==> src/rtl/serial_add_seq.sv <==
// Bit-serial adder sequencer: streams two WIDTH-bit operands LSB-first through
// one full-adder cell with a registered carry, then presents {cout, sum}.
module serial_add_seq #(
  parameter int WIDTH = 8,
  parameter int CNT_W = 4
) (
  input  logic             clk,
  input  logic             rst_n,
  input  logic             ena,
  input  logic             start,
  input  logic [WIDTH-1:0] a,
  input  logic [WIDTH-1:0] b,
  input  logic             cin,
  output logic             busy,
  output logic             done,
  output logic [WIDTH-1:0] sum,
  output logic             cout
);

  typedef enum logic [1:0] {IDLE, SHIFT, DONE} state_t;

  localparam logic [CNT_W-1:0] LAST = CNT_W'(WIDTH - 1);

  state_t           state_q, state_d;
  logic [WIDTH-1:0] a_sr_q, a_sr_d;
  logic [WIDTH-1:0] b_sr_q, b_sr_d;
  logic [WIDTH-1:0] s_sr_q, s_sr_d;
  logic [WIDTH-1:0] sum_q, sum_d;
  logic [CNT_W-1:0] cnt_q, cnt_d;
  logic             carry_q, carry_d;
  logic             cout_q, cout_d;
  logic             busy_q, busy_d;
  logic             done_q, done_d;
  logic             bit_s, carry_nxt;

  always_comb begin
    state_d   = state_q;
    a_sr_d    = a_sr_q;
    b_sr_d    = b_sr_q;
    s_sr_d    = s_sr_q;
    sum_d     = sum_q;
    cnt_d     = cnt_q;
    carry_d   = carry_q;
    cout_d    = cout_q;
    busy_d    = busy_q;
    done_d    = done_q;
    bit_s     = a_sr_q[0] ^ b_sr_q[0] ^ carry_q;
    carry_nxt = (a_sr_q[0] & b_sr_q[0]) | (carry_q & (a_sr_q[0] ^ b_sr_q[0]));

    // With ena low every register keeps its value, which also stretches done.
    if (ena) begin
      case (state_q)
        IDLE: begin
          if (start) begin
            a_sr_d  = a;
            b_sr_d  = b;
            carry_d = cin;
            cnt_d   = '0;
            state_d = SHIFT;
            busy_d  = 1'b1;
          end
        end
        SHIFT: begin
          a_sr_d  = a_sr_q >> 1;
          b_sr_d  = b_sr_q >> 1;
          s_sr_d  = {bit_s, s_sr_q[WIDTH-1:1]};
          carry_d = carry_nxt;
          cnt_d   = cnt_q + CNT_W'(1);
          if (cnt_q == LAST) begin
            // Final bit goes straight to the outputs, bypassing s_sr.
            sum_d   = {bit_s, s_sr_q[WIDTH-1:1]};
            cout_d  = carry_nxt;
            state_d = DONE;
            busy_d  = 1'b0;
            done_d  = 1'b1;
          end
        end
        DONE: begin
          state_d = IDLE;
          done_d  = 1'b0;
        end
        default: begin
          state_d = IDLE;
          busy_d  = 1'b0;
          done_d  = 1'b0;
        end
      endcase
    end
  end

  always_ff @(posedge clk or negedge rst_n) begin
    if (!rst_n) begin
      state_q <= IDLE;
      a_sr_q  <= '0;
      b_sr_q  <= '0;
      s_sr_q  <= '0;
      sum_q   <= '0;
      cnt_q   <= '0;
      carry_q <= 1'b0;
      cout_q  <= 1'b0;
      busy_q  <= 1'b0;
      done_q  <= 1'b0;
    end else begin
      state_q <= state_d;
      a_sr_q  <= a_sr_d;
      b_sr_q  <= b_sr_d;
      s_sr_q  <= s_sr_d;
      sum_q   <= sum_d;
      cnt_q   <= cnt_d;
      carry_q <= carry_d;
      cout_q  <= cout_d;
      busy_q  <= busy_d;
      done_q  <= done_d;
    end
  end

  assign busy = busy_q;
  assign done = done_q;
  assign sum  = sum_q;
  assign cout = cout_q;

endmodule

==> config.mk <==
export PLATFORM = asap7
export DESIGN_NAME = serial_add_seq
export DESIGN_NICKNAME = d
export VERILOG_FILES = /design/src/rtl/serial_add_seq.sv
export SDC_FILE = /design/constraint.sdc
export NUM_CORES = 1
export LEC_CHECK = 0
export BUFFER_PORTS_ARGS = -buffer_cell BUFx3_ASAP7_75t_R
export CORE_AREA = 1 1 8.3 8.5
export CORNER = TC
export DETAILED_ROUTE_END_ITERATION = 10
export DIE_AREA = 0 0 9.3 9.5
export PLACE_DENSITY_LB_ADDON = 0.25
export SYNTH_ARGS = -nofsm -noshare
export SYNTH_HDL_FRONTEND = slang
export SYNTH_SLANG_ARGS = --single-unit
==> constraint.sdc <==
# times in ps, capacitances in fF
create_clock -name clk -period 350 [get_ports clk]
set_input_delay 35 -clock clk [delete_from_list [all_inputs] [get_ports clk]]
set_output_delay 35 -clock clk [all_outputs]
set_load 5 [all_outputs]
==> impl_metrics.yaml, run 1 <==
die:
  start_util: 0.5600
  core_region_area_sq_um: 52.75
  ios: 32
  die_x_microns: 9.300
  rows: 27
  die_h_microns: 9.500
  dieArea_sq_um: 88.35
timing:
  finalSetupTns_ps: 0
  hold_viol_final: 0
  slew-limit-headroom: 0.6241
  timing.final.ws_setup_ps: 90.61
  fin_skew_ps: 4.263
  drv_slew: 0
  period_share: 0.7411
  fmax_mhz: 3855
  finalCriticalPeriod_ps: 259.4
  setup_violations: 0
  worstMarginPinSlew_ps: 120.3
  rsz0062_at_grt: "no"
layout:
  drive_gt1_frac: 0.2857
  finish.utilization: 0.6802
  nets: 294
  diodes: 0
  syn_to_final_growth_pct: 21.47
worst_hold_path:
  holdCritPathClass: "primary input to flip-flop"
detailed_routing:
  vias: 2004
  m3_wirelength_microns: 257
  wl_microns: 490
  m2Wirelength_microns: 170
  drc: 0
  ant_nets: 0
  drt-vias-per-instance: 6.128
  drtIter0Drc: 36
  wire_per_inst_microns: 1.498
  dr.pass1.iters: 3
  dr_wl_m4_microns: 45
placed_design:
  io_buffers: 31
  dp_slack_ps: 90.64
  place_congestion: 0.5106
  dp_hpwl_microns: 356.8
power_and_ir_drop:
  leakage_uw: 0.02426
  ir_drop_uv: 3197
  powerDensity_nw_per_um2: 17870
synth:
  ys_async_sr_fraction: 1.000
  synth-main-ff-cell: "DFFASRHQNx1"
  avgSynthCellArea_sq_um: 0.1492
  synth_top_area_frac: 0.5262
  ys_seq_area_frac: 0.5262
  yosysTopAreaCell: "DFFASRHQNx1"
  syn_area_sq_um: 29.54
  synth_cells: 198
  synth.ff_latch_count: 41
  yosysWarnings: 1
  synth_cell_types: 23
  ys_top_cells_by_area: "DFFASRHQNx1 53%, AOI21x1 12%, OA211x2 5.9%"
clock_tree:
  ctsLongestPathBuffers: 2
  cts_made_buffers: 5
  clock_sinks: 41
  cts_setup_buffers: 0
  clk_latency_ps: 52
  h-tree-depth: 2
  tritoncts: "done"
  path_clk_slew_ps: 34
  root_buffer: "BUFx2"
setup_path:
  end_kind: "flip-flop"
  arrival_ps: 293
  critPathRequiredTime_ps: 384
  worstSetupStartpointType: "flip-flop"
  worst_path_largest_cell_delay_ps: 78
  cpLargestDelayFamily: "simple AND/OR/NAND/NOR gates"
  critPathBufInv: 0
  crit_chain: "OR3x1, OR5x1, AND2x2, AOI21x1"
  crit_fanout: 9
  path_class: "flip-flop to flip-flop"
  crit_slowest_cell: "DFFASRHQNx1"
run:
  max_cap_violations: 0
grt:
  track_usage: 0.07327
  grt_max_degree: 42
  grt_pass1_vias: 1919
  grt_pass1_wl_microns: 829
  overflow: 0
run_status:
  outcome: "finished clean"
-- layout by cell type, fill, tap and decap left out, drive strengths merged, types with 8 or more instances in the layout --
cell and count:
BUF 45, TIEHI 41, OA211 15, OR3 17
AOI21 31, AO21 8, INV 37, AND2 11
DFFASRHQN 41, AND3 12
-- kinds of logic (layout without fill, tap and decap cells) --
group           after synthesis  count (layout)  share of synthesized area
compound gates               61              61                     0.2354
xor+xnor                      2               2                    0.01086
fa+ha+maj                     1               1                   0.006910
buf+inv                      47              82                    0.08095
flops                        41              41                     0.5262
other cells                   1              41                   0.001481
simple gates                 45              45                     0.1382
-- routing by layer --
| layer | global-route usage | part of all wire | vias up |
|---|---|---|---|
| M5 | 0.02256 | 0.033 | 0 |
| M4 | 0.03032 | 0.092 | 19 |
| M7 | 0 | 0 | - |
| M2 | 0.1493 | 0.35 | 1118 |
| M3 | 0.1548 | 0.52 | 103 |
| M6 | 0 | 0 | 0 |
| M1 | - | - | 764 |
-- synthesized netlist by cell type (2+ instances only) --
| master | count |
|---|---|
| AND2x2 | 11 |
| BUFx2 | 7 |
| OA211x2 | 15 |
| BUFx3 | 3 |
| AOI21x1 | 31 |
| XNOR2x2 | 2 |
| INVx1 | 37 |
| AND3x1 | 12 |
| DFFASRHQNx1 | 41 |
| OR2x2 | 2 |
| AO22x1 | 2 |
| AO21x1 | 8 |
| OR3x1 | 17 |
-- timing repair --
| action | in CTS | in global routing |
|---|---|---|
| hold endpoints to repair | 42 | 0 |
| hold buffers | 2 | 0 |
| gates resized for setup | 0 | 0 |
-- layout make-up --
class                      count  area [sq um]
fill                         283         16.87
sequential                    41         15.54
multi-input combinational    109         11.56
timing repair buffer          37         3.208
tie                           41         1.793
inverter                      37         1.618
tap                           54         1.575
clock buffer                   8        0.5832
-- through the flow --
stage	total power, uW	cells	hold slack, ps	area [sq um]
floorplan	527.6	238	13.84	31.29
global placement	577.9	317	51.13	35.15
detailed placement	582.4	317	51.18	35.15
CTS	642.5	327	3.890	35.88
global route	664.7	327	1.520	35.88
finish	641.2	327	4.944	35.88
-- final timing paths --
| path | from | to | slack [ps] | cells after the start |
|---|---|---|---|---|
| max | cnt_q[1] | sum[3] | 91 | 4 |
| min | ena | done | 5 | 3 |
| max reg2reg | cnt_q[1] | sum[3] | 91 | 4 |
| min reg2reg | b_sr_q[2] | b_sr_q[2] | 56 | 1 |
| max in group asynchronous | rst_n | s_sr_q[6] | 309 | 2 |
| min in group asynchronous | rst_n | b_sr_q[4] | 10 | 2 |
-- sequential cells by signal, indices dropped and copies added (netlist names) --
signal,cells
a_sr_q,8
b_sr_q,8
sum,8
s_sr_q,7
cnt_q,4
state_q,2
busy,1
carry_q,1
cout,1
done,1
-- worst reg2reg max path, delay by kind of cell, from the launching register on --
kind / cells / stage delay, ps
AO/OA/AOI/OAI: 1 / 12
flip-flops: 1 / 78
AND/OR/NAND/NOR: 3 / 151
-- report_power, final --
part / switching [uW] / internal, uW / leakage (uW)
Sequential: 48.9 / 230 / 0.00770
Clock: 41.3 / 22.9 / 0.000546
Combinational: 158 / 141 / 0.0160
Total: 248 / 393 / 0.0243
No activity file was read; power rests on OpenSTA's default activity.
==> run 2: changes to the inputs <==
==> constraint.sdc (replaced) <==
# times in ps, capacitances in fF
create_clock -name clk -period 250 [get_ports clk]
set_input_delay 25 -clock clk [delete_from_list [all_inputs] [get_ports clk]]
set_output_delay 25 -clock clk [all_outputs]
set_load 5 [all_outputs]
==> impl_metrics.yaml, run 2 (synthesis results as in run 1) <==
run_status:
  outcome: "finished clean"
layout:
  syn_to_final_growth_pct: 29.86
  drive_gt1_frac: 0.3522
  nets: 322
  final_cell_mix: "44 x BUFx3, 41 x DFFASRHQNx1, 41 x TIEHIx1"
  final_cells: 355
  fin_area_sq_um: 38.36
  layout.cells.most_common: "BUFx3"
  diodes: 0
timing:
  rsz0062_at_grt: "no"
  drv_slew: 0
  finalCriticalPeriod_ps: 243.2
  hold-worst-slack_ps: 1.763
  timing.final.ws_setup_ps: 6.786
  hold_viol_final: 0
  setup_violations: 0
  fin_skew_ps: 5.421
  worstMarginPinSlew_ps: 124.7
  finalSetupTns_ps: 0
  slew-limit-headroom: 0.6105
  fmax_mhz: 4112
  period_share: 0.9729
worst_hold_path:
  whs_path_depth: 4
  holdCritPathClass: "primary input to flip-flop"
  holdPathEnd: "b_sr_q[2]"
  holdCritStartpoint: "b[2]"
clock_tree:
  h-tree-depth: 2
  tritoncts: "done"
  ctsLongestPathBuffers: 2
  clock_sinks: 41
  clk_latency_ps: 55
  path_clk_slew_ps: 38
  cts_made_buffers: 5
  root_buffer: "BUFx2"
setup_path:
  worstSetupStartpointType: "flip-flop"
  path_class: "flip-flop to flip-flop"
  rr_startpoint: "cnt_q[1]"
  r2r-end: "sum[7]"
  reg2reg_depth: 4
  critPathRequiredTime_ps: 287
  rrSetupSlack_ps: 7
  crit_fanout: 9
  end_kind: "flip-flop"
  arrival_ps: 280
detailed_routing:
  wire_per_inst_microns: 1.507
  ant_nets: 0
  drt-vias-per-instance: 6.096
  wl_microns: 535
  dr.pass1.iters: 4
  drc: 0
  drtIter0Drc: 31
  vias: 2164
power_and_ir_drop:
  p_switching_uw: 361.6
  internal_power_uw: 592.1
  ir_drop_uv: 4767
  powerDensity_nw_per_um2: 24860
  leakage_uw: 0.02726
  p_sw_frac: 0.3791
  clkPwrFrac: 0.127
  pwr-share-comb: 0.468
  seqPwrFrac: 0.405
die:
  core_region_area_sq_um: 52.75
  ios: 32
  start_util: 0.5600
  die_h_microns: 9.500
  rows: 27
  dieArea_sq_um: 88.35
  die_x_microns: 9.300
grt:
  track_usage: 0.07675
  grt_max_degree: 30
  grt_pass1_vias: 1981
  grt_pass1_wl_microns: 882
  overflow: 0
placed_design:
  placed_cell_area_sq_um: 35.85
  place_congestion: 0.5112
  io_buffers: 31
  dp.cells: 325
  dp_hpwl_microns: 377
  dp_slack_ps: 9.401
run:
  max_cap_violations: 0
-- run 2: cell types whose count changed in the layout (fill, tap and decap cells not counted), sizes merged --
cell,previous run,this run
INV,37,38
OA21,1,2
BUF,45,71
-- run 2: worst max path at each step --
stage | from | end | slack (ps) | cells past startpoint
after global placement | cnt_q[1] | sum[7] | 16 | 4
final | cnt_q[1] | sum[7] | 7 | 4
after detailed placement | cnt_q[1] | sum[7] | 9 | 4
after floorplan | cnt_q[0] | cout | 13 | 5
after CTS | cnt_q[1] | sum[7] | 8 | 4
after global routing | cnt_q[1] | sum[1] | 0.9 | 4
-- run 2: metrics by stage --
| step | utilization | total power [uW] |
|---|---|---|
| finish | 0.7272 | 953.7 |
| global route | 0.7272 | 984.6 |
| CTS | 0.7195 | 949.4 |
| detailed placement | 0.6797 | 830.7 |
| global placement | 0.6797 | 824.3 |
| floorplan | - | 738.6 |
-- run 2: final cells by class --
| class | count | area [sq um] |
|---|---|---|
| Clock inverter | 1 | 0.08748 |
| Inverter | 37 | 1.618 |
| Tap cell | 54 | 1.575 |
| Tie cell | 41 | 1.793 |
| Sequential cell | 41 | 15.54 |
| Clock buffer | 7 | 0.7727 |
| Fill cell | 280 | 14.39 |
| Multi-Input combinational cell | 110 | 11.66 |
| Timing Repair Buffer | 64 | 5.307 |
-- run 2: worst max-delay path, stage by stage (launching register included) --
cell and delay (ps):
DFFASRHQNx1 68, OR3x1 37, OR5x1 72, AND2x2 34, AOI21x1 12
-- run 2: power by group through the flow --
stage / clock network (uW) / logic (uW) / registers, uW
2_1_floorplan: 0 / 350 / 388
3_3_place_gp: 0 / 431 / 394
3_5_place_dp: 0 / 436 / 394
4_1_cts: 122 / 441 / 387
5_1_grt: 127 / 465 / 393
6_report: 121 / 446 / 386
-- run 2: timing repair --
item	in CTS	in global routing
gates resized for setup	0	0
setup buffers	0	1
endpoints found under the setup margin	0	6
hold buffers	17	3
hold endpoints to repair	54	3
-- run 2: metal layers --
metal / vias up / track usage / wire (microns)
M3: 134 / 0.1555 / 273
M1: 822 / - / -
M4: 25 / 0.02848 / 56
M5: 0 / 0.02697 / 20
M2: 1183 / 0.1645 / 186
M6: 0 / 0 / 0
M7: - / 0 / 0
==> run 3: changes to the inputs <==
--- a/config.mk
+++ b/config.mk
@@ -5,11 +5,13 @@
 export SDC_FILE = /design/constraint.sdc
 export NUM_CORES = 1
 export LEC_CHECK = 0
+export ABC_AREA = 1
 export BUFFER_PORTS_ARGS = -buffer_cell BUFx3_ASAP7_75t_R
-export CORE_AREA = 1 1 8.3 8.5
+export CORE_AREA = 1 1 8.8 9
 export CORNER = TC
+export CTS_CLUSTER_DIAMETER = 10
 export DETAILED_ROUTE_END_ITERATION = 10
-export DIE_AREA = 0 0 9.3 9.5
+export DIE_AREA = 0 0 9.8 10
 export PLACE_DENSITY_LB_ADDON = 0.25
 export SYNTH_ARGS = -nofsm -noshare
 export SYNTH_HDL_FRONTEND = slang
==> impl_metrics.yaml, run 3 <==
run_status:
  outcome: "finished clean"
timing:
  fin_skew_ps: 4.825
  worstMarginPinSlew_ps: 107.0
  finalCriticalPeriod_ps: 234.3
  fmax_mhz: 4267
  drv_slew: 0
  finalSetupTns_ps: 0
  slew-limit-headroom: 0.6657
  period_share: 0.9373
  hold_viol_final: 0
  hold-worst-slack_ps: 9.035
  rsz0062_at_grt: "no"
  setup_violations: 0
worst_hold_path:
  holdCritPathClass: "primary input to asynchronous set/reset pin"
die:
  rows: 29
  dieArea_sq_um: 98.00
  core_region_area_sq_um: 60.46
  ios: 32
  die_h_microns: 10
  die_x_microns: 9.800
  start_util: 0.5645
run:
  max_cap_violations: 0
setup_path:
  critPathRequiredTime_ps: 288
  worst_path_largest_cell_delay_ps: 87
  path_class: "flip-flop to flip-flop"
  crit_slowest_cell: "DFFASRHQNx1"
  end_kind: "flip-flop"
  arrival_ps: 273
  crit_fanout: 24
  worstSetupStartpointType: "flip-flop"
  crit_chain: "NAND2x2, NOR2x2, BUFx6f, NAND2x1, OA21x2"
synth:
  synth-main-ff-cell: "DFFASRHQNx1"
  synth_commonest_cells: "49 x OAI21x1, 45 x INVx1, 43 x NAND2x1"
  synth_cell_types: 23
  synth_top_area_frac: 0.4554
  synth.most_common_cell: "OAI21x1"
  avgSynthCellArea_sq_um: 0.1399
  yosysWarnings: 1
  yosysTopAreaCell: "DFFASRHQNx1"
  syn_area_sq_um: 34.13
  ys_seq_area_frac: 0.4554
  ys_async_sr_fraction: 1.000
  synth.ff_latch_count: 41
  synth_cells: 244
  ys_top_cells_by_area: "DFFASRHQNx1 46%, OAI21x1 17%, NAND2x1 11%"
placed_design:
  place_congestion: 0.5454
  dp_hpwl_microns: 408.3
  io_buffers: 31
detailed_routing:
  drt-vias-per-instance: 5.689
  drc: 0
  m3_wirelength_microns: 277
  vias: 2304
  wl_microns: 549
  drtIter0Drc: 34
  wire_per_inst_microns: 1.356
  m2Wirelength_microns: 206
  ant_nets: 0
  dr_wl_m4_microns: 44
  dr.pass1.iters: 2
grt:
  top_usage_layer: "M2"
  overflow: 0
  grt_pass1_vias: 2227
  grt_pass1_wl_microns: 980
  use_m2: 0.1716
  grt_max_degree: 35
  use_m3: 0.1505
  m4_usage: 0.02342
  track_usage: 0.07597
clock_tree:
  root_buffer: "BUFx2"
  cts_resized: 0
  tritoncts: "done"
  h-tree-depth: 2
  clk_latency_ps: 53
  cts_made_buffers: 5
  ctsLongestPathBuffers: 2
  clock_sinks: 41
  path_clk_slew_ps: 37
power_and_ir_drop:
  leakage_uw: 0.02896
  ir_drop_uv: 4571
  fin_total_pwr_uw: 976.0
  powerDensity_nw_per_um2: 22740
layout:
  drive_gt1_frac: 0.2680
  layout.cells.most_common: "OAI21x1"
  nets: 368
  diodes: 0
  syn_to_final_growth_pct: 25.76
  finish.utilization: 0.7099
  final_cell_mix: "49 x OAI21x1, 45 x INVx1, 43 x NAND2x1"
-- run 3: cell types whose count changed after synthesis, sizes merged, moves of 10 or more --
| cell | delta |
|---|---|
| OAI21 | +48 |
| NAND2 | +44 |
| AOI21 | -27 |
| OR3 | -16 |
| OA211 | -15 |
| AND3 | -12 |
| INV | +10 |
-- run 3: area by class of cell --
class | count | area [sq um]
fillers | 318 | 17.54
flip-flops and latches | 41 | 15.54
multi-input cells | 142 | 15.28
repair buffers | 68 | 5.832
inverters | 47 | 2.100
tie cells | 41 | 1.793
well taps | 58 | 1.691
clock buffers | 7 | 0.6124
clock inverters | 1 | 0.07290
-- run 3: power by group --
part / switching [uW] / internal, uW / total, uW
combinational: 332 / 207 / 538
sequential: 39.6 / 297 / 336
clock: 61.9 / 39.3 / 101
total: 433 / 543 / 976
-- run 3: critical path, delay by kind of cell, from the launching register on --
kind                   cells  cell delay [ps]
AND/OR/NAND/NOR            3               69
flip-flops                 1               87
buffers and inverters      1               29
AO/OA/AOI/OAI              1               25
-- run 3: path summary, 6_finish.rpt --
path	startpoint	endpoint	slack [ps]	cells past startpoint
max in group asynchronous	rst_n	sum[5]	168	4
setup reg to reg	state_q[1]	s_sr_q[7]	16	5
hold / removal	rst_n	s_sr_q[4]	9	3
min in group clk	start	busy	10	4
hold reg to reg	busy	busy	56	1
setup / recovery	state_q[1]	s_sr_q[7]	16	5
-- run 3: kinds of logic after synthesis --
group | Yosys count | share of synthesized area
AOI/OAI and AO/OA | 75 | 0.2405
and+or+nand+nor | 65 | 0.1965
buffers and inverters | 60 | 0.09569
DFF | 41 | 0.4554
xor gates and xnor gates | 1 | 0.004699
adders and majority gates | 1 | 0.005980
other | 1 | 0.001282
-- run 3: routing by layer --
metal	up-vias	part of all wire
M4	25	0.080
M2	1256	0.38
M7	-	0
M5	0	0.036
M1	917	-
M3	106	0.50
M6	0	0
-- run 3: through the flow --
step | setup slack, ps | std cells | area (sq um)
floorplan | 10.76 | 284 | 35.88
CTS | 17.83 | 404 | 42.85
global route | 7.384 | 405 | 42.92
detailed placement | 21.99 | 373 | 40.49
finish | 15.67 | 405 | 42.92
global placement | 24.63 | 373 | 40.49
-- run 3: repair_timing --
action | CTS | global route
setup buffers | 0 | 0
hold buffers | 23 | 1
endpoints found under the hold margin | 58 | 1
